$ cat src/rtl/uart_tx_framer_if.sv
// Parallel-side bundle of the UART transmit framer: the word and frame
// configuration flowing in, the serial line and busy flag flowing out.
interface uart_tx_framer_if #(
  parameter int Data_Width     = 8,
  parameter int Prescale_Width = 6
);
  logic [Data_Width-1:0]     P_Data;
  logic                      Data_Valid;
  logic                      Par_En;
  logic                      Par_Type;
  logic [Prescale_Width-1:0] Prescale;
  logic                      TX_Out;
  logic                      Busy;

  // Producer of words (drives data/config, observes line and busy)
  modport master (
    output P_Data, Data_Valid, Par_En, Par_Type, Prescale,
    input  TX_Out, Busy
  );

  // The framer itself
  modport slave (
    input  P_Data, Data_Valid, Par_En, Par_Type, Prescale,
    output TX_Out, Busy
  );
endinterface

$ cat src/rtl/uart_tx_framer.sv
// UART transmit framer: serialises one captured word as
// start bit, data bits LSB first, optional parity bit, stop bit.
// Every bit is held for the captured prescale count of clk cycles.
module uart_tx_framer #(
  parameter int Data_Width     = 8,
  parameter int Prescale_Width = 6
) (
  input logic              clk,
  input logic              rst,
  uart_tx_framer_if.slave  bus
);

  localparam int BIT_W = (Data_Width > 1) ? $clog2(Data_Width) : 1;
  localparam logic [BIT_W-1:0]          LAST_BIT   = BIT_W'(Data_Width - 1);
  localparam logic [BIT_W-1:0]          BIT_ONE    = BIT_W'(32'd1);
  localparam logic [Prescale_Width-1:0] PRESC_ONE  = Prescale_Width'(32'd1);
  localparam logic [Prescale_Width-1:0] PRESC_ZERO = {Prescale_Width{1'b0}};

  typedef enum logic [2:0] {
    IDLE   = 3'd0,
    START  = 3'd1,
    DATA   = 3'd2,
    PARITY = 3'd3,
    STOP   = 3'd4
  } state_t;

  // Even parity is the XOR of the data bits; odd parity is its inverse.
  function automatic logic parity_f(input logic [Data_Width-1:0] d,
                                    input logic odd);
    return (^d) ^ odd;
  endfunction

  state_t                    state_q;
  logic [Data_Width-1:0]     data_q;      // shifts right as data bits go out
  logic                      par_en_q;
  logic                      par_bit_q;
  logic [Prescale_Width-1:0] presc_q;
  logic [Prescale_Width-1:0] edge_cnt_q;
  logic [BIT_W-1:0]          bit_cnt_q;
  logic                      tx_q;
  logic                      busy_q;

  logic [Prescale_Width-1:0] presc_d;
  logic                      bit_done;

  // Effective prescale for capture (0 behaves as 1) and end-of-bit strobe
  always_comb begin
    presc_d  = bus.Prescale;
    bit_done = 1'b0;
    if (bus.Prescale == PRESC_ZERO) begin
      presc_d = PRESC_ONE;
    end else begin
      presc_d = bus.Prescale;
    end
    if (edge_cnt_q == (presc_q - PRESC_ONE)) begin
      bit_done = 1'b1;
    end else begin
      bit_done = 1'b0;
    end
  end

  // Frame state machine; line and busy are registered here directly
  always_ff @(posedge clk) begin
    if (rst) begin
      state_q    <= IDLE;
      data_q     <= {Data_Width{1'b0}};
      par_en_q   <= 1'b0;
      par_bit_q  <= 1'b0;
      presc_q    <= PRESC_ONE;
      edge_cnt_q <= PRESC_ZERO;
      bit_cnt_q  <= {BIT_W{1'b0}};
      tx_q       <= 1'b1;
      busy_q     <= 1'b0;
    end else begin
      // Cycle counter within the current bit runs only during a frame
      if (busy_q) begin
        if (bit_done) begin
          edge_cnt_q <= PRESC_ZERO;
        end else begin
          edge_cnt_q <= edge_cnt_q + PRESC_ONE;
        end
      end

      case (state_q)
        IDLE: begin
          if (bus.Data_Valid) begin
            data_q     <= bus.P_Data;
            par_en_q   <= bus.Par_En;
            par_bit_q  <= parity_f(bus.P_Data, bus.Par_Type);
            presc_q    <= presc_d;
            edge_cnt_q <= PRESC_ZERO;
            bit_cnt_q  <= {BIT_W{1'b0}};
            tx_q       <= 1'b0;
            busy_q     <= 1'b1;
            state_q    <= START;
          end
        end

        START: begin
          if (bit_done) begin
            tx_q    <= data_q[0];
            state_q <= DATA;
          end
        end

        DATA: begin
          if (bit_done) begin
            if (bit_cnt_q == LAST_BIT) begin
              if (par_en_q) begin
                tx_q    <= par_bit_q;
                state_q <= PARITY;
              end else begin
                tx_q    <= 1'b1;
                state_q <= STOP;
              end
            end else begin
              bit_cnt_q <= bit_cnt_q + BIT_ONE;
              tx_q      <= data_q[1];
              data_q    <= data_q >> 1;
            end
          end
        end

        PARITY: begin
          if (bit_done) begin
            tx_q    <= 1'b1;
            state_q <= STOP;
          end
        end

        STOP: begin
          if (bit_done) begin
            tx_q    <= 1'b1;
            busy_q  <= 1'b0;
            state_q <= IDLE;
          end
        end

        default: begin
          tx_q    <= 1'b1;
          busy_q  <= 1'b0;
          state_q <= IDLE;
        end
      endcase
    end
  end

  assign bus.TX_Out = tx_q;
  assign bus.Busy   = busy_q;

endmodule

$ cat src/flat_wrapper.sv
// flat-port wrapper written by rule: the top's interface ports become plain ports
module uart_tx_framer_flat 
#(
  parameter int Data_Width     = 8,
  parameter int Prescale_Width = 6
)
  (clk, rst, bus_P_Data, bus_Data_Valid, bus_Par_En, bus_Par_Type, bus_Prescale, bus_TX_Out, bus_Busy);
  uart_tx_framer_if #(.Data_Width(Data_Width), .Prescale_Width(Prescale_Width)) bus_i ();
  input logic clk;
  input logic rst;
  input wire logic [$bits(bus_i.P_Data)-1:0] bus_P_Data;
  input wire logic [$bits(bus_i.Data_Valid)-1:0] bus_Data_Valid;
  input wire logic [$bits(bus_i.Par_En)-1:0] bus_Par_En;
  input wire logic [$bits(bus_i.Par_Type)-1:0] bus_Par_Type;
  input wire logic [$bits(bus_i.Prescale)-1:0] bus_Prescale;
  output wire logic [$bits(bus_i.TX_Out)-1:0] bus_TX_Out;
  output wire logic [$bits(bus_i.Busy)-1:0] bus_Busy;
  assign bus_i.P_Data = bus_P_Data;
  assign bus_i.Data_Valid = bus_Data_Valid;
  assign bus_i.Par_En = bus_Par_En;
  assign bus_i.Par_Type = bus_Par_Type;
  assign bus_i.Prescale = bus_Prescale;
  assign bus_TX_Out = bus_i.TX_Out;
  assign bus_Busy = bus_i.Busy;
  uart_tx_framer #(.Data_Width(Data_Width), .Prescale_Width(Prescale_Width)) u_core (.clk(clk), .rst(rst), .bus(bus_i));
endmodule
$ cat config.mk
export PLATFORM = ihp-sg13g2
export DESIGN_NAME = uart_tx_framer_flat
export DESIGN_NICKNAME = d
export VERILOG_FILES = /design/src/rtl/uart_tx_framer_if.sv /design/src/rtl/uart_tx_framer.sv /design/src/flat_wrapper.sv
export SDC_FILE = /design/constraint.sdc
export NUM_CORES = 1
export LEC_CHECK = 0
export BUFFER_PORTS_ARGS = -buffer_cell sg13g2_buf_4
export CAP_MARGIN = 20
export CELL_PAD_IN_SITES_DETAIL_PLACEMENT = 1
export CELL_PAD_IN_SITES_GLOBAL_PLACEMENT = 1
export CORE_MARGIN = 20
export CORE_UTILIZATION = 46
export DETAILED_ROUTE_END_ITERATION = 10
export GPL_ROUTABILITY_DRIVEN = 0
export PLACE_DENSITY = 0.93
export SLEW_MARGIN = 20
export SYNTH_ARGS = -nofsm -noshare
export SYNTH_HDL_FRONTEND = slang
export SYNTH_SLANG_ARGS = --single-unit
$ cat constraint.sdc
create_clock -name clk -period 1.7 [get_ports clk]
set_clock_uncertainty 0.1 [all_clocks]
set_input_delay 0.425 -clock clk [delete_from_list [all_inputs] [get_ports clk]]
set_output_delay 0.425 -clock clk [all_outputs]
set_load 0.03 [all_outputs]
$ cat ihp-sg13g2_excerpts/config.mk
# Some lines of ihp-sg13g2/config.mk
# A value set with ?= is a default, which the design's own settings replace.
export DONT_USE_CELLS += \
sg13g2_lgcp_1 \
sg13g2_sighold \
sg13g2_slgcp_1 \
sg13g2_dfrbp_2
export IO_PLACER_V ?= Metal2
export IO_PLACER_H ?= Metal3
export MIN_ROUTING_LAYER    ?= Metal2
export MAX_ROUTING_LAYER    ?= Metal5
$ cat ihp-sg13g2_excerpts/tech.lef
# Some lines of ihp-sg13g2/lef/sg13g2_tech.lef
LAYER Metal1
  TYPE ROUTING ;
  DIRECTION HORIZONTAL ;
  PITCH 0.42 ;
  WIDTH 0.16 ;
END Metal1
LAYER Metal2
  TYPE ROUTING ;
  DIRECTION VERTICAL ;
  PITCH 0.48 ;
  WIDTH 0.20 ;
END Metal2
LAYER Metal3
  TYPE ROUTING ;
  DIRECTION HORIZONTAL ;
  PITCH 0.42 ;
  WIDTH 0.20 ;
END Metal3
LAYER Metal4
  TYPE ROUTING ;
  DIRECTION VERTICAL ;
  PITCH 0.48 ;
  WIDTH 0.20 ;
END Metal4
LAYER Metal5
  TYPE ROUTING ;
  DIRECTION HORIZONTAL ;
  PITCH 0.42 ;
  WIDTH 0.20 ;
END Metal5
# Some lines of ihp-sg13g2/lef/sg13g2_stdcell.lef
SITE CoreSite
  CLASS CORE ;
  SIZE 0.48 BY 3.78 ;
END CoreSite
$ cat ihp-sg13g2_excerpts/setRC.tcl
# Some lines of ihp-sg13g2/setRC.tcl
# Resistance in kohm and capacitance in pF, per um of wire. Final timing uses extracted values instead.
set_layer_rc -layer Metal2 -resistance 2.53519E-03 -capacitance 1.69121E-04
set_layer_rc -layer Metal3 -resistance 1.54329E-03 -capacitance 1.82832E-04
set_layer_rc -layer Metal4 -resistance 6.31424E-04 -capacitance 1.66454E-04
set_layer_rc -layer Metal5 -resistance 6.84051E-04 -capacitance 8.57431E-05
set_wire_rc -signal -resistance 2.07259E-03 -capacitance 1.73072E-04
set_wire_rc -clock -resistance 2.48603E-03 -capacitance 1.44812E-04
$ cat ihp-sg13g2_excerpts/cells.lib
/* An excerpt, not the whole library; the values are those that the flow read. It holds, for a
   selection of cell families, the type with the most total area after synthesis (run 1). It also
   covers part of the worst setup path after synthesis (run 1). Delay tables are given for some arcs
   of that path, cut to the rows and columns near its slews and loads. Where several tables fit an
   arc's edges, the slowest sets its delay; tables that set no delay on this path are left out.
   Everything else is left out. */
/* ihp-sg13g2/lib/sg13g2_stdcell_typ_1p20V_25C.lib */
library (sg13g2_stdcell_typ_1p20V_25C) {
  delay_model : table_lookup;
  capacitive_load_unit (1,pf);
  leakage_power_unit : "1pW";
  time_unit : "1ns";
  voltage_unit : "1V";
  nom_temperature : 25;
  nom_voltage : 1.2;
  operating_conditions (sg13g2_stdcell_typ_1p20V_25C) {
    process : 1;
    temperature : 25;
    voltage : 1.2;
  }
  lu_table_template (TIMING_DELAY_7x7ds1) {
    variable_1 : input_net_transition;
    variable_2 : total_output_net_capacitance;
  }
  cell (sg13g2_a21oi_1) {
    area : 9.072;
    cell_leakage_power : 114.477;
    pin (Y) {
      direction : "output";
      function : "!((A1*A2)+B1)";
    }
    pin (A1) {
      direction : "input";
      capacitance : 0.00301392;
    }
    pin (A2) {
      direction : "input";
      capacitance : 0.00304949;
    }
    pin (B1) {
      direction : "input";
      capacitance : 0.00287829;
    }
  }
  cell (sg13g2_a221oi_1) {
    area : 14.5152;
    pin (Y) {
      direction : "output";
      function : "!((A1*A2)+(B1*B2)+C1)";
      timing () {
        related_pin : "B1";
        timing_sense : negative_unate;
        timing_type : combinational;
        when : "(A1 * !A2 * B2 * !C1)";
        cell_rise (TIMING_DELAY_7x7ds1) {
          index_1 ("0.0966, 0.174");
          index_2 ("0.001, 0.0234");
          values ( \
            "0.122105, 0.32595", \
            "0.141586, 0.351917" \
          );
        }
      }
    }
    pin (A1) {
      direction : "input";
      capacitance : 0.00296655;
    }
    pin (A2) {
      direction : "input";
      capacitance : 0.00300247;
    }
    pin (B1) {
      direction : "input";
      capacitance : 0.00292453;
    }
    pin (B2) {
      direction : "input";
      capacitance : 0.00302059;
    }
    pin (C1) {
      direction : "input";
      capacitance : 0.0028559;
    }
  }
  cell (sg13g2_buf_4) {
    area : 14.5152;
    pin (X) {
      direction : "output";
      function : "A";
      timing () {
        related_pin : "A";
        timing_sense : positive_unate;
        timing_type : combinational;
        cell_rise (TIMING_DELAY_7x7ds1) {
          index_1 ("0.0966, 0.174");
          index_2 ("0.001, 0.0936, 0.156");
          values ( \
            "0.112562, 0.189354, 0.233147", \
            "0.142069, 0.221334, 0.264958" \
          );
        }
      }
    }
    pin (A) {
      direction : "input";
      capacitance : 0.00370215;
    }
  }
  cell (sg13g2_dfrbpq_1) {
    area : 48.9888;
    cell_leakage_power : 510.516;
    pin (Q) {
      direction : "output";
      function : "IQ";
      timing () {
        related_pin : "CLK";
        timing_sense : non_unate;
        timing_type : rising_edge;
        cell_fall (TIMING_DELAY_7x7ds1) {
          index_1 ("0.0186, 0.0966");
          index_2 ("0.001, 0.0234");
          values ( \
            "0.154285, 0.209118", \
            "0.191894, 0.246853" \
          );
        }
      }
    }
    pin (CLK) {
      direction : "input";
      capacitance : 0.00276968;
    }
    pin (D) {
      direction : "input";
      capacitance : 0.00141962;
    }
    pin (RESET_B) {
      direction : "input";
      capacitance : 0.00508666;
    }
    ff (IQ,IQN) {
      clear : "RESET_B'";
      clocked_on : "CLK";
      next_state : "D";
    }
  }
  cell (sg13g2_nand2_1) {
    area : 7.2576;
    cell_leakage_power : 81.2456;
    pin (Y) {
      direction : "output";
      function : "!(A*B)";
    }
    pin (A) {
      direction : "input";
      capacitance : 0.00288593;
    }
    pin (B) {
      direction : "input";
      capacitance : 0.00297812;
    }
  }
  cell (sg13g2_o21ai_1) {
    area : 9.072;
    cell_leakage_power : 126.64;
    pin (Y) {
      direction : "output";
      function : "!((A1+A2)*B1)";
      timing () {
        related_pin : "A1";
        timing_sense : negative_unate;
        timing_type : combinational;
        cell_fall (TIMING_DELAY_7x7ds1) {
          index_1 ("0.0186, 0.0966, 0.174");
          index_2 ("0.001, 0.0234, 0.039");
          values ( \
            "0.0463427, 0.141384, 0.206096", \
            "0.0732122, 0.176555, 0.241735", \
            "0.089886, 0.206298, 0.274053" \
          );
        }
      }
    }
    pin (A1) {
      direction : "input";
      capacitance : 0.00337155;
    }
    pin (A2) {
      direction : "input";
      capacitance : 0.0033406;
    }
    pin (B1) {
      direction : "input";
      capacitance : 0.00320963;
    }
  }
}
---- Word-level counts from Yosys, hierarchy flattened ----
Index checks and enable logic that the tools add are counted.
word-level totals
  word-level logic and storage cells ...... 71
  output and inout bits ................... 2
  bits in registers ....................... 30
cells by class
  bitwise operators ....................... 2
  reductions and logical operators ........ 11
  add/subtract/negate cells ............... 3
  eq/ne operators ......................... 14
  muxes and demuxes ....................... 32
operators with widths
  operator                                                             number
  3-bit two-way mux                                                    10
  6-bit two-way mux                                                    5
  8-bit two-way mux                                                    3
  8-bit case mux with 2 select lines                                   1
  3-bit case mux with 5 select lines                                   1
  2-bit by 1-bit != test with 1-bit output (second input constant)     6
  1-bit two-way mux                                                    9
  4-bit AND reduction                                                  2
  8-bit parity                                                         1
  6-bit by 1-bit adder with 6-bit output (second input constant)       1
  3-bit by 2-bit == test with 1-bit output (second input constant)     2
  3-bit == test (second input constant)                                2
  6-bit == test                                                        1
  6-bit logical NOT                                                    1
  3-bit case mux with 2 select lines                                   1
  6-bit AND reduction                                                  1
  6-bit by 1-bit subtractor with 6-bit output (second input constant)  1
  2-bit != test (second input constant)                                2
  1-bit case mux with 4 select lines                                   1
  3-bit by 1-bit adder with 3-bit output (second input constant)       1
  3-bit by 1-bit == test with 1-bit output (second input constant)     1
  3-bit logical NOT                                                    1
  1-bit case mux with 3 select lines                                   1
  3-bit AND reduction                                                  1
  other kinds (6)                                                      6

---- Logic depth before layout (Yosys ltp) ----
Gate-level depths: netlist (run 1).
  depth after elaboration ................. 7
  mapped depth ............................ 9

---- Worst setup path before layout (run 1) ----
OpenSTA, ideal clock, no wires.
  path type ............................... reg2reg
  from .................................... register u_core.presc_q[1]
  to ...................................... register u_core.data_q[0]
  arrival time ............................ 1.223 ns
  path slack .............................. 0.239 ns
  library setup time ...................... 0.138 ns
  cell stages (with the launch flop) ...... 8
  required time ........................... 1.462 ns
  cell sequence ........................... dfrbpq_1 -> nor4_2 -> nand4_1 -> nor2b_1 -> a221oi_1 -> buf_4 -> o21ai_1 -> a221oi_1
on the way
  word-level cells in the longest chain between the ends .. 5
RTL lines
  what                                                       RTL line               RTL
  start, declared                                            uart_tx_framer.sv:37   logic [Prescale_Width-1:0] presc_q;
  start signal, assigned                                     uart_tx_framer.sv:90   presc_q <= presc_d;
  6-bit by 1-bit subtractor with 6-bit output                uart_tx_framer.sv:55   if (edge_cnt_q == (presc_q - PRESC_ONE)) begin
  6-bit == test                                              uart_tx_framer.sv:55
  1-bit two-way mux                                          uart_tx_framer.sv:55
  2-bit by 1-bit != test with 1-bit output (no source line)  -
  4-bit AND reduction (no source line)                       -
  end signal, assigned                                       uart_tx_framer.sv:66   data_q <= {Data_Width{1'b0}};
  end signal, assigned                                       uart_tx_framer.sv:87   data_q <= bus.P_Data;
  end signal, assigned                                       uart_tx_framer.sv:119  data_q <= data_q >> 1;
  end, declared                                              uart_tx_framer.sv:34   logic [Data_Width-1:0] data_q;
No other way between the ends.
A chain may end at the register's enable or synchronous reset.

---- Final worst setup path (run 1) ----
  from .................................... register u_core.presc_q[3]
  to ...................................... register u_core.edge_cnt_q[0]
on the way
  word-level cells in the longest chain between the ends .. 7
RTL lines
  what                                             RTL line              RTL
  6-bit by 1-bit subtractor with 6-bit output (*)  uart_tx_framer.sv:55
  6-bit == test (*)                                uart_tx_framer.sv:55
  1-bit two-way mux (*)                            uart_tx_framer.sv:55
  6-bit two-way mux (*)                            uart_tx_framer.sv:77  if (bit_done) begin
  6-bit two-way mux (*)                            uart_tx_framer.sv:76  if (busy_q) begin
  6-bit two-way mux                                uart_tx_framer.sv:86  if (bus.Data_Valid) begin
  6-bit two-way mux (*)                            uart_tx_framer.sv:84  case (state_q)
  end signal, assigned                             uart_tx_framer.sv:80  edge_cnt_q <= edge_cnt_q + PRESC_ONE;
  end, declared                                    uart_tx_framer.sv:38  logic [Prescale_Width-1:0] edge_cnt_q;
Every way passes the cells marked *; elsewhere a longest branch is shown, timed or not.

---- Cells and area after synthesis (run 1), for the excerpt's cell types ----
cells by type
  cell              number  area (µm²)
  dfrbpq_1          30      1469.7
  nand2_1           28      203.2
  a21oi_1           20      181.4
  o21ai_1           16      145.2
  a221oi_1          8       116.1
  buf_4             1       14.5
  other types (25)  122     1213.8
  total             225     3343.9

---- Slew, load and delay along the worst setup path after synthesis (run 1) ----
OpenSTA, ideal clock, no wires.
launch
  path type ............................... reg2reg
  launch clock arrival .................... 0.0000 ns
arc by arc
  cell      pins      transitions   slew at the input (ns)  fanout  load capacitance (pF)  arc delay (ns)  arrival at the output (ns)
  dfrbpq_1  CLK to Q  rise to fall  0.0000                  7       0.0226                 0.1982          0.1982
  nor4_2    B to Y    fall to rise  0.0765                  3       0.0112                 0.1869          0.3851
  nand4_1   C to Y    rise to fall  0.1581                  1       0.0022                 0.1295          0.5146
  nor2b_1   B_N to Y  fall to fall  0.0749                  1       0.0030                 0.0878          0.6024
  a221oi_1  A2 to Y   fall to rise  0.0355                  2       0.0064                 0.1733          0.7757
  buf_4     A to X    rise to rise  0.1493                  10      0.0382                 0.1642          0.9399
  o21ai_1   A1 to Y   rise to fall  0.0591                  7       0.0205                 0.1469          1.0868
  a221oi_1  B1 to Y   fall to rise  0.1377                  1       0.0014                 0.1362          1.2230
end of the path
  arrival time ............................ 1.2230 ns
  required time ........................... 1.4620 ns
  path slack .............................. 0.2389 ns

==> results of run 1 <==
## worst reg2reg max path: cells and delay by family (launching register included)
family,cells,stage delay (ns)
buffers and inverters,3,0.37
flip-flops,1,0.22
XOR/XNOR,1,0.10
AO/OA/AOI/OAI,2,0.25
AND/OR/NAND/NOR,3,0.47
## synth_stat cells, drive strengths merged (2+ instances only)
master | instances | area share [%]
dfrbpq | 30 | 44
nor4 | 8 | 2.9
nand2 | 28 | 6.1
a21o | 2 | 0.76
nand4 | 6 | 2.0
nor2 | 9 | 2.0
and3 | 2 | 0.76
or4 | 3 | 1.3
inv | 21 | 3.4
xor2 | 4 | 1.7
mux2 | 3 | 1.7
o21ai | 16 | 4.3
a221oi | 8 | 3.5
nand2b | 9 | 2.4
xnor2 | 10 | 4.3
nand3b | 4 | 1.5
nor2b | 5 | 1.4
and2 | 4 | 1.1
nand3 | 11 | 3.0
a22oi | 2 | 0.65
nor3 | 6 | 1.6
buf | 10 | 2.9
a21oi | 20 | 5.4
## per-layer routing
layer   vias up  global-route usage, %
Metal1      911                      -
Metal2      765                   19.1
Metal3       24                   8.50
Metal4        0                      0
Metal5        -                      0
## logic make-up after synthesis
family,Yosys count
and+or+nand+nor,98
AOI/OAI and AO/OA,48
buffers and inverters,31
DFF,30
xor gates and xnor gates,14
muxes,3
other,1
## state kept, by name, summed over array words and instances (netlist names)
| name | cells |
|---|---|
| u_core.par_en_q | 1 |
| u_core.presc_q | 6 |
| u_core.par_bit_q | 1 |
| u_core.bus.TX_Out | 1 |
| u_core.state_q | 3 |
| u_core.data_q | 8 |
| u_core.bus.Busy | 1 |
| u_core.edge_cnt_q | 6 |
| u_core.bit_cnt_q | 3 |
## what timing repair did
item,4_1_cts,5_1_grt
setup buffers,0,3
setup endpoints to repair,0,15
gates resized for setup,0,3
## worst max-delay path by stage
stage | from | end | cells past startpoint
after floorplan | u_core.presc_q[1] | u_core.data_q[0] | 7
after global placement | u_core.presc_q[0] | u_core.edge_cnt_q[0] | 9
after detailed placement | u_core.presc_q[0] | u_core.edge_cnt_q[0] | 9
after CTS | u_core.presc_q[1] | u_core.edge_cnt_q[0] | 9
after global routing | u_core.presc_q[3] | u_core.data_q[3] | 7
final | u_core.presc_q[3] | u_core.edge_cnt_q[0] | 9
## cell type report
type                            count  area [sq um]  area share [%]
Multi-Input combinational cell    163          1660            41.1
Tie cell                           30           218            5.41
Sequential cell                    30          1470            36.5
Clock inverter                      2          10.9           0.270
Timing Repair Buffer               37           425            10.5
Clock buffer                        9           131            3.24
Inverter                           21           114            2.84
## per-stage QoR
| stage | hold slack (ns) | TNS (ns) | total power (uW) | cells |
|---|---|---|---|---|
| after floorplan | 0.169 | 0 | 1420 | 254 |
| after global placement | 0.190 | 0 | 1520 | 279 |
| after detailed placement | 0.189 | 0 | 1540 | 279 |
| after CTS | 0.199 | 0 | 1910 | 290 |
| after global routing | 0.219 | -0.178 | 2010 | 292 |
| final | 0.201 | 0 | 1920 | 292 |
## power by group
part,switching [uW],internal (uW)
combinational,241,187
clock,171,196
sequential,51.8,1070
==> metrics.md, run 1 <==
| Metric | Value |
|---|---|
| Status | `finished, final reports clean` |
| Core area | `6740 sq um` |
| Crit path kind | `reg -> reg` |
| Pre-antenna DRT Iters | `4` |
| Startpoint Class | `flip-flop` |
| Vias post-DR | `1,700` |
| Ratio of cells with drive above 1 in the final layout | `12.3%` |
| Std-Cell Rows | `21` |
| First-pass GRT wire length | `11,300 um` |
| IO Pins | `21` |
| Iter 0 DRT Violations | `85` |
| Post-synthesis compound-gate area fraction | `14.6%` |
| Max-fanout violation count | `0` |
| Pin count of the biggest net entering global routing | `9` |
| Initial Util | `49.6%` |
| Yosys warns | `1` |
| Antenna violations before repair | `0` |
| Max stage delay on crit path | `0.22 ns` |
| Mean Syn Cell Area | `14.9 sq um` |
| Max Freq | `624 MHz` |
| Syn Std Cell Area | `3340 sq um` |
| Largest family of logic cells by synthesized area | `simple AND/OR/NAND/NOR gates` |
| Inserted Clock Buffers | `9` |
| GRT Util Overall | `6.54%` |
| Highest routed layer | `Metal4` |
| Main flop type after synthesis | `dfrbpq_1` |
| Root buf cell | `buf_4` |
| CP delay by family, top | `simple AND/OR/NAND/NOR gates` |
| Area delta synth->final | `20.4%` |
| Die Wd | `125 um` |
| Drt via density | `5.82` |
| Peak fanout along the critical path | `8` |
| Clock Tree Buf Depth | `2` |
| Hold WC Path Type | `reg -> reg` |
| Min-Delay Endpoint | `u_core.bit_cnt_q[2]` |
| Clk slew on worst S/H paths | `0.04 ns` |
| WL final | `7000 um` |
| Layout Nets | `311` |
| Post-synthesis xor/xnor area fraction | `6.08%` |
| # hold bufs at CTS | `0` |
| Period minus WS final | `1.60 ns` |
| Final WS setup | `0.0986 ns` |
| HPWL after DPL | `5310 um` |
| Critical Path RT | `1.71 ns` |
| Grt total ovfl | `0` |
| Finished Cell Area | `4030 sq um` |
| Max_cap viols | `0` |
| Sequential area share after synthesis | `44.0%` |
| Setup WS pre-CTS | `0.0833 ns` |
| PortBufs | `20` |
| Drt drc | `0` |
| Most frequent cells in the layout | `buf_4 (30), tiehi (30), dfrbpq_1 (29)` |
| FF-to-FF setup slack | `0.1 ns` |
| Final core utilization | `59.7%` |
| Final Hold Fails | `0` |
| Metal2 wire length | `4240 um` |
| Endpoint type of the worst setup path | `flip-flop` |
| Hold path depth | `2` |
| # diodes | `0` |
| Part of the cycle the worst path needs | `94.2%` |
| Die ar. | `15,700 sq um` |
| Static Leak | `0.157 uW` |
| Synth Register Bits | `30` |
| Filler cells | `477` |
| WL Metal4 | `145 um` |
| # Taps | `0` |
| Metal3 WL | `2610 um` |
| Unique cell type count in the Yosys netlist | `31` |
| Worst-Margin Slew | `0.333 ns` |
| Slew Viols, Final | `0` |
| Worst Path Buf+Inv | `3` |
| Vias in the first global route | `1,793` |
| Critical R2R Launch | `u_core.presc_q[3]` |
| Startpoint of the worst hold path | `u_core.bit_cnt_q[2]` |
| R2R depth | `9` |
| Simple-gate share of the synthesized area | `27.1%` |
| Placed Area | `3860 sq um` |
| Peak supply drop | `7.81 mV` |
| Critical Path AT | `1.61 ns` |
| Sink Count | `30` |
| Mapped Cells | `225` |
| Routed WL per cell | `24.0 um` |
| Worst slew margin | `86.7%` |
| Most frequent CP cell | `buf_2` |
| Slowest-stage cell, CP | `dfrbpq_1` |
| Worst path cell trace | `nor4_2 > xnor2_1 > or3_1 > a221oi_1 > buf_2 > buf_4 > buf_2 > o21ai_1 > and2_1` |
| Htree depth | `3` |
| RR Endpoint | `u_core.edge_cnt_q[0]` |
| CTS tree | `built` |
| Skew-Pair Late Insertion Delay | `0.22 ns` |
| Power Dens Cells | `477 nW/um^2` |
| Antenna-violating nets left | `0` |
| Post-synthesis mux area share | `1.74%` |
| Die height | `125 um` |
| Setup-failing EPs final | `0` |
No activity file was read; power rests on OpenSTA's default activity.
==> run 2: changes to the inputs <==
==> constraint.sdc (replaced) <==
create_clock -name clk -period 1.7 [get_ports clk]
set_clock_uncertainty 0.1 [all_clocks]
set_input_delay 0.085 -clock clk [delete_from_list [all_inputs] [get_ports clk]]
set_output_delay 0.085 -clock clk [all_outputs]
set_load 0.03 [all_outputs]
==> run 2 against run 1 <==
Compared with the run above: die area is the same; count of clock-buffer cells in the layout is the same; worst setup slack gained 0.0074 ns; total power grew 2.4%; global-route usage grew 0.47 points; critical path type unchanged; cell count grew 4.8%; first-iteration DRC count grew 27%; critical endpoint is now u_core.state_q[0]; sequential power is essentially flat.
==> metrics.md, run 2 (synthesis results as in run 1) <==
| Metric | Value |
|---|---|
| Status | `finished, final reports clean (unchanged)` |
| Peak supply drop | `3.94 mV (was 7.81 mV)` |
| Final Hold Fails | `0 (unchanged)` |
| Final WS setup | `0.106 ns (was 0.0986 ns)` |
| Inserted Clock Buffers | `9 (unchanged)` |
| Clock Tree Buf Depth | `2 (unchanged)` |
| Area taken by multi-input logic gates | `1660 sq um (unchanged)` |
| Logic pwr share | `23.6% (was 22.3%)` |
| Drt via density | `5.99 (was 5.82)` |
| First-pass GRT wire length | `12,100 um (was 11,300 um)` |
| Peak fanout along the critical path | `7 (was 8)` |
| Vias post-DR | `1,833 (was 1,700)` |
| Worst-Margin Slew | `0.334 ns (was 0.333 ns)` |
| Iter 0 DRT Violations | `108 (was 85)` |
| PortBufs | `20 (unchanged)` |
| Slowest-stage cell, CP | `dfrbpq_2 (was dfrbpq_1)` |
| Max_cap viols | `0 (unchanged)` |
| Part of the cycle the worst path needs | `93.8% (was 94.2%)` |
| Placed Area | `3850 sq um (was 3860 sq um)` |
| Finished Cell Area | `4270 sq um (was 4030 sq um)` |
| Critical Path AT | `1.60 ns (was 1.61 ns)` |
| Pre-antenna DRT Iters | `4 (unchanged)` |
| RSZ-0062 raised after global routing | `no` |
| Most frequent cells in the layout | `buf_4 (31), tiehi (30), nand2_1 (28), dfrbpq_1 (28), inv_1 (23) (was buf_4 (30), tiehi (30), dfrbpq_1 (29))` |
| Die height | `125 um (unchanged)` |
| Htree depth | `3 (unchanged)` |
| Crit path kind | `reg -> reg (unchanged)` |
| Static Leak | `0.144 uW (was 0.157 uW)` |
| Switching share of power | `24.8% (was 24.2%)` |
| Std-Cell Rows | `21 (unchanged)` |
| Largest register FFs | `8 (unchanged)` |
| Startpoint Class | `flip-flop (unchanged)` |
| Skew-Pair Late Insertion Delay | `0.22 ns (about the same)` |
| IO Pins | `21 (unchanged)` |
| # Taps | `0 (unchanged)` |
| Vias in the first global route | `1,875 (was 1,793)` |
| Max stage delay on crit path | `0.22 ns (about the same)` |
| Most common cell after layout, fill and taps aside | `buf_4` |
| Ratio of cells with drive above 1 in the final layout | `12.4% (was 12.3%)` |
| Setup-failing EPs final | `0 (unchanged)` |
| Largest Register | `u_core.data_q (unchanged)` |
| Root buf cell | `buf_4 (unchanged)` |
| Die ar. | `15,700 sq um (unchanged)` |
| Internal cell power | `1480 uW (was 1450 uW)` |
| Area delta synth->final | `27.8% (was 20.4%)` |
| Routed WL per cell | `25.3 um (was 24.0 um)` |
| Critical Path RT | `1.71 ns (about the same)` |
| Hold WC Path Type | `in -> reg (was reg -> reg)` |
| Register Area | `1470 sq um (about the same)` |
| Setup WS pre-CTS | `0.0725 ns (was 0.0833 ns)` |
| WL final | `7750 um (was 7000 um)` |
| CTS tree | `built (unchanged)` |
| GRT Util Overall | `7.01% (was 6.54%)` |
| Pin count of the biggest net entering global routing | `9 (unchanged)` |
| Slew Viols, Final | `0 (unchanged)` |
| Clock network power share | `19.1% (was 19.2%)` |
| Drt drc | `0 (unchanged)` |
| Max Freq | `627 MHz (was 624 MHz)` |
| Antenna-violating nets left | `0 (unchanged)` |
| Sw Pwr | `488 uW (was 464 uW)` |
| Initial Util | `49.6% (unchanged)` |
| Largest regs | `u_core.data_q x8, u_core.edge_cnt_q x6, u_core.presc_q x6 (unchanged)` |
| Max-fanout violation count | `0 (unchanged)` |
| Filler cells | `466 (was 477)` |
| # diodes | `0 (unchanged)` |
| Fin Setup TNS | `0 ns (unchanged)` |
| Worst path cell trace | `nor4_2 > nand4_1 > nor2b_1 > a221oi_1 > buf_2 > buf_1 > mux2_2 > a21o_1 (was nor4_2 > xnor2_1 > or3_1 > a221oi_1 > buf_2 > buf_4 > buf_2 > o21ai_1 > and2_1)` |
| Metal3 WL | `2710 um (was 2610 um)` |
| Clk slew on worst S/H paths | `0.04 ns (about the same)` |
| Worst slew margin | `86.7% (about the same)` |
| Sink Count | `30 (unchanged)` |
| Die Wd | `125 um (unchanged)` |
| Grt total ovfl | `0 (unchanged)` |
| Core area | `6740 sq um (unchanged)` |
| HPWL after DPL | `5140 um (was 5310 um)` |
| Antenna violations before repair | `0 (unchanged)` |
| Endpoint type of the worst setup path | `flip-flop (unchanged)` |
| Reg power frac | `57.3% (was 58.5%)` |
| Layout Nets | `325 (was 311)` |
| Metal2 wire length | `4750 um (was 4240 um)` |
| WL Metal4 | `296 um (was 145 um)` |
| Period minus WS final | `1.59 ns (was 1.60 ns)` |
| Power Dens Cells | `460 nW/um^2 (was 477 nW/um^2)` |
| Final core utilization | `63.4% (was 59.7%)` |
==> run 2: cell count changes in the layout (fill, tap and decap cells not counted) <==
cell           before  now
dfrbpq_2            1    2
buf_4              30   31
buf_1              14   12
dlygate4sd3_1       0   15
dfrbpq_1           29   28
==> run 2: cell type report <==
| cell class | count | share of cell area (%) |
|---|---|---|
| multi-input cells | 163 | 38.8 |
| repair buffers | 51 | 15.7 |
| inverters | 21 | 2.68 |
| clock inverters | 2 | 0.255 |
| flip-flops and latches | 30 | 34.5 |
| tie cells | 30 | 5.10 |
| clock buffers | 9 | 3.06 |
==> run 2: power groups by stage <==
stage	sequential [uW]	combinational [uW]	clock, uW
floorplan	1120	291	0
global placement	1130	392	0
detailed placement	1130	405	0
CTS	1120	427	378
global route	1130	508	412
finish	1130	464	375
==> run 2: through the flow <==
stage               cells  hold WS, ns  total power (uW)
floorplan             254       0.0908              1420
global placement      278        0.145              1520
detailed placement    278        0.149              1540
CTS                   302    0.0000977              1930
global route          306       0.0257              2050
finish                306       0.0198              1960
==> run 2: repair_timing <==
action	in CTS	in global routing
resized for setup	0	4
setup buffers	0	2
hold buffers	13	2
hold endpoints to repair	13	2
endpoints found under the setup margin	0	13
==> run 2: worst paths after layout <==
path / start / end / slack [ns] / cells past startpoint
worst max-delay path: u_core.presc_q[1] / u_core.state_q[0] / 0.11 / 8
worst min-delay path: bus_P_Data[7] / u_core.data_q[7] / 0.02 / 3
worst max register to register: u_core.presc_q[1] / u_core.state_q[0] / 0.11 / 8
worst min register to register: u_core.data_q[3] / u_core.data_q[3] / 0.21 / 2
==> run 2: worst max-delay path: cells and delay by family (launching register included) <==
kind,cells,cell delay [ns]
AND/OR/NAND/NOR,3,0.44
multiplexers,1,0.19
AO/OA/AOI/OAI,2,0.28
buffers and inverters,2,0.25
flip-flops,1,0.22
==> run 2: per-layer routing <==
| layer | global-route usage (%) | share of wire, % | vias to the layer above |
|---|---|---|---|
| Metal5 | 0 | 0 | - |
| Metal4 | 0.450 | 3.8 | 0 |
| Metal3 | 9.11 | 35 | 53 |
| Metal2 | 20.0 | 61 | 840 |
| Metal1 | - | - | 940 |
==> run 3: changes to the inputs <==
--- a/config.mk
+++ b/config.mk
@@ -8,12 +8,12 @@
 export BUFFER_PORTS_ARGS = -buffer_cell sg13g2_buf_4
 export CAP_MARGIN = 20
 export CELL_PAD_IN_SITES_DETAIL_PLACEMENT = 1
-export CELL_PAD_IN_SITES_GLOBAL_PLACEMENT = 1
+export CELL_PAD_IN_SITES_GLOBAL_PLACEMENT = 2
 export CORE_MARGIN = 20
-export CORE_UTILIZATION = 46
+export CORE_UTILIZATION = 38
 export DETAILED_ROUTE_END_ITERATION = 10
 export GPL_ROUTABILITY_DRIVEN = 0
-export PLACE_DENSITY = 0.93
+export PLACE_DENSITY = 0.88
 export SLEW_MARGIN = 20
 export SYNTH_ARGS = -nofsm -noshare
 export SYNTH_HDL_FRONTEND = slang
==> run 3 against run 2 <==
Compared with the run above: first-iteration DRC count down 45%; core utilization down 13 points; total power down 0.41%; worst setup slack better by 0.043 ns; count of clock-buffer cells in the layout unchanged; fmax is 2.8% higher; sequential share of layout area decreased by 0.088 points; global-route usage down 1.2 points; critical path type unchanged; critical endpoint unchanged.
==> metrics.md, run 3 (synthesis results as in run 1) <==
| Metric | Value |
|---|---|
| Status | `finished, final reports clean (unchanged)` |
| Endpoint type of the worst setup path | `flip-flop (unchanged)` |
| RSZ-0062 raised after global routing | `no (unchanged)` |
| Power Dens Cells | `457 nW/um^2 (was 460 nW/um^2)` |
| Hold WC Path Type | `in -> reg (unchanged)` |
| Layout Nets | `326 (was 325)` |
| Finished Cell Area | `4280 sq um (was 4270 sq um)` |
| Largest register FFs | `8 (unchanged)` |
| Final Hold Fails | `0 (unchanged)` |
| WL final | `7030 um (was 7750 um)` |
| CTS tree | `built (unchanged)` |
| HPWL after DPL | `5160 um (was 5140 um)` |
| Fin Setup TNS | `0 ns (unchanged)` |
| GRT Util Overall | `5.79% (was 7.01%)` |
| Placed Area | `3890 sq um (was 3850 sq um)` |
| Static Leak | `0.252 uW (was 0.144 uW)` |
| Std-Cell Rows | `24 (was 21)` |
| WL Metal4 | `51 um (was 296 um)` |
| # Taps | `0 (unchanged)` |
| Largest Register | `u_core.data_q (unchanged)` |
| Sink Count | `30 (unchanged)` |
| Peak supply drop | `5.67 mV (was 3.94 mV)` |
| Skew-Pair Late Insertion Delay | `0.22 ns (about the same)` |
| Drt via density | `5.64 (was 5.99)` |
| Worst path cell trace | `nor4_2 > xnor2_1 > or3_1 > a221oi_1 > buf_2 > buf_8 > mux2_2 > a21o_1 (was nor4_2 > nand4_1 > nor2b_1 > a221oi_1 > buf_2 > buf_1 > mux2_2 > a21o_1)` |
| Max stage delay on crit path | `0.21 ns (was 0.22 ns)` |
| Core area | `8490 sq um (was 6740 sq um)` |
| IO Pins | `21 (unchanged)` |
| Ratio of cells with drive above 1 in the final layout | `13.0% (was 12.4%)` |
| CP delay by family, top | `simple AND/OR/NAND/NOR gates (unchanged)` |
| Most frequent cells in the layout | `buf_4 (30), tiehi (30), nand2_1 (28), dfrbpq_1 (28), inv_1 (23) (was buf_4 (31), tiehi (30), nand2_1 (28), dfrbpq_1 (28), inv_1 (23))` |
| Peak fanout along the critical path | `6 (was 7)` |
| Metal2 wire length | `4360 um (was 4750 um)` |
| Final core utilization | `50.4% (was 63.4%)` |
| Worst-Margin Slew | `0.265 ns (was 0.334 ns)` |
| Part of the cycle the worst path needs | `91.2% (was 93.8%)` |
| # diodes | `0 (unchanged)` |
| Critical Path RT | `1.71 ns (about the same)` |
| Die ar. | `17,900 sq um (was 15,700 sq um)` |
| Routed WL per cell | `22.9 um (was 25.3 um)` |
| Antenna violations before repair | `0 (unchanged)` |
| Die Wd | `134 um (was 125 um)` |
| Grt total ovfl | `0 (unchanged)` |
| Setup-failing EPs final | `0 (unchanged)` |
| Critical Path AT | `1.56 ns (was 1.60 ns)` |
| Setup WS pre-CTS | `0.0897 ns (was 0.0725 ns)` |
| Initial Util | `39.4% (was 49.6%)` |
| Hold slack final | `0.00596 ns (was 0.0198 ns)` |
| Worst Path Buf+Inv | `2 (unchanged)` |
| Die height | `134 um (was 125 um)` |
| Worst slew margin | `89.4% (was 86.7%)` |
| Vias in the first global route | `1,860 (was 1,875)` |
| Largest regs | `u_core.data_q x8, u_core.edge_cnt_q x6, u_core.presc_q x6 (unchanged)` |
| FF-to-FF setup slack | `0.15 ns (was 0.11 ns)` |
| Vias post-DR | `1,730 (was 1,833)` |
| Final WS setup | `0.149 ns (was 0.106 ns)` |
| Pin count of the biggest net entering global routing | `9 (unchanged)` |
| Clock Tree Buf Depth | `2 (unchanged)` |
| First-pass GRT wire length | `11,400 um (was 12,100 um)` |
| Period minus WS final | `1.55 ns (was 1.59 ns)` |
| Startpoint Class | `flip-flop (unchanged)` |
| Area delta synth->final | `28.1% (was 27.8%)` |
| Clk slew on worst S/H paths | `0.04 ns (about the same)` |
| Max_cap viols | `0 (unchanged)` |
| Slew Viols, Final | `0 (unchanged)` |
| Crit path kind | `reg -> reg (unchanged)` |
| Iter 0 DRT Violations | `59 (was 108)` |
| Metal3 WL | `2630 um (was 2710 um)` |
| Pre-antenna DRT Iters | `4 (unchanged)` |
| Slowest-stage cell, CP | `dfrbpq_2 (unchanged)` |
| Inserted Clock Buffers | `9 (unchanged)` |
| PortBufs | `20 (unchanged)` |
| Antenna-violating nets left | `0 (unchanged)` |
| Root buf cell | `buf_4 (unchanged)` |
| Htree depth | `3 (unchanged)` |
| Max-fanout violation count | `0 (unchanged)` |
| Filler cells | `618 (was 466)` |
| Max Freq | `645 MHz (was 627 MHz)` |
| Drt drc | `0 (unchanged)` |
run 3: report_power, final:
part	switching, uW	internal (uW)
logic	245	222
registers	47.7	1070
clock network	174	197
run 3: area by class of cell:
cell class | instances | area [sq um] | area share, %
multi-input combinational | 163 | 1660 | 38.7
timing repair buffer | 52 | 680 | 15.9
clock inverter | 2 | 10.9 | 0.254
sequential | 30 | 1470 | 34.4
clock buffer | 9 | 131 | 3.05
tie | 30 | 218 | 5.08
inverter | 21 | 114 | 2.67
run 3: worst paths after layout:
path	startpoint	endpoint	cells past startpoint
setup reg to reg	u_core.presc_q[0]	u_core.state_q[0]	8
hold reg to reg	u_core.par_bit_q	u_core.par_bit_q	2
hold / removal	bus_P_Data[7]	u_core.data_q[7]	3
setup / recovery	u_core.presc_q[0]	u_core.state_q[0]	8
run 3: worst min-delay path, cell delays in order:
cell	delay, ns
buf_4	0.06
a22oi_1	0.07
a21oi_1	0.07
run 3: timing repair:
item	in CTS	in global routing
setup buffers	0	2
gates resized for setup	0	3
hold buffers	14	0
setup endpoints to repair	0	11
endpoints found under the hold margin	15	0
run 3: metrics by stage:
stage,power [uW],std cells
after floorplan,1420,254
after global placement,1550,280
after detailed placement,1560,280
after CTS,1950,305
after global routing,2060,307
final,1960,307
run 3: routing by layer:
layer / track usage (%) / vias to the layer above / part of all wire, %
Metal5: 0 / - / 0
Metal4: 0 / 0 / 0.73
Metal3: 7.85 / 13 / 37
Metal2: 16.5 / 776 / 62
Metal1: - / 941 / -
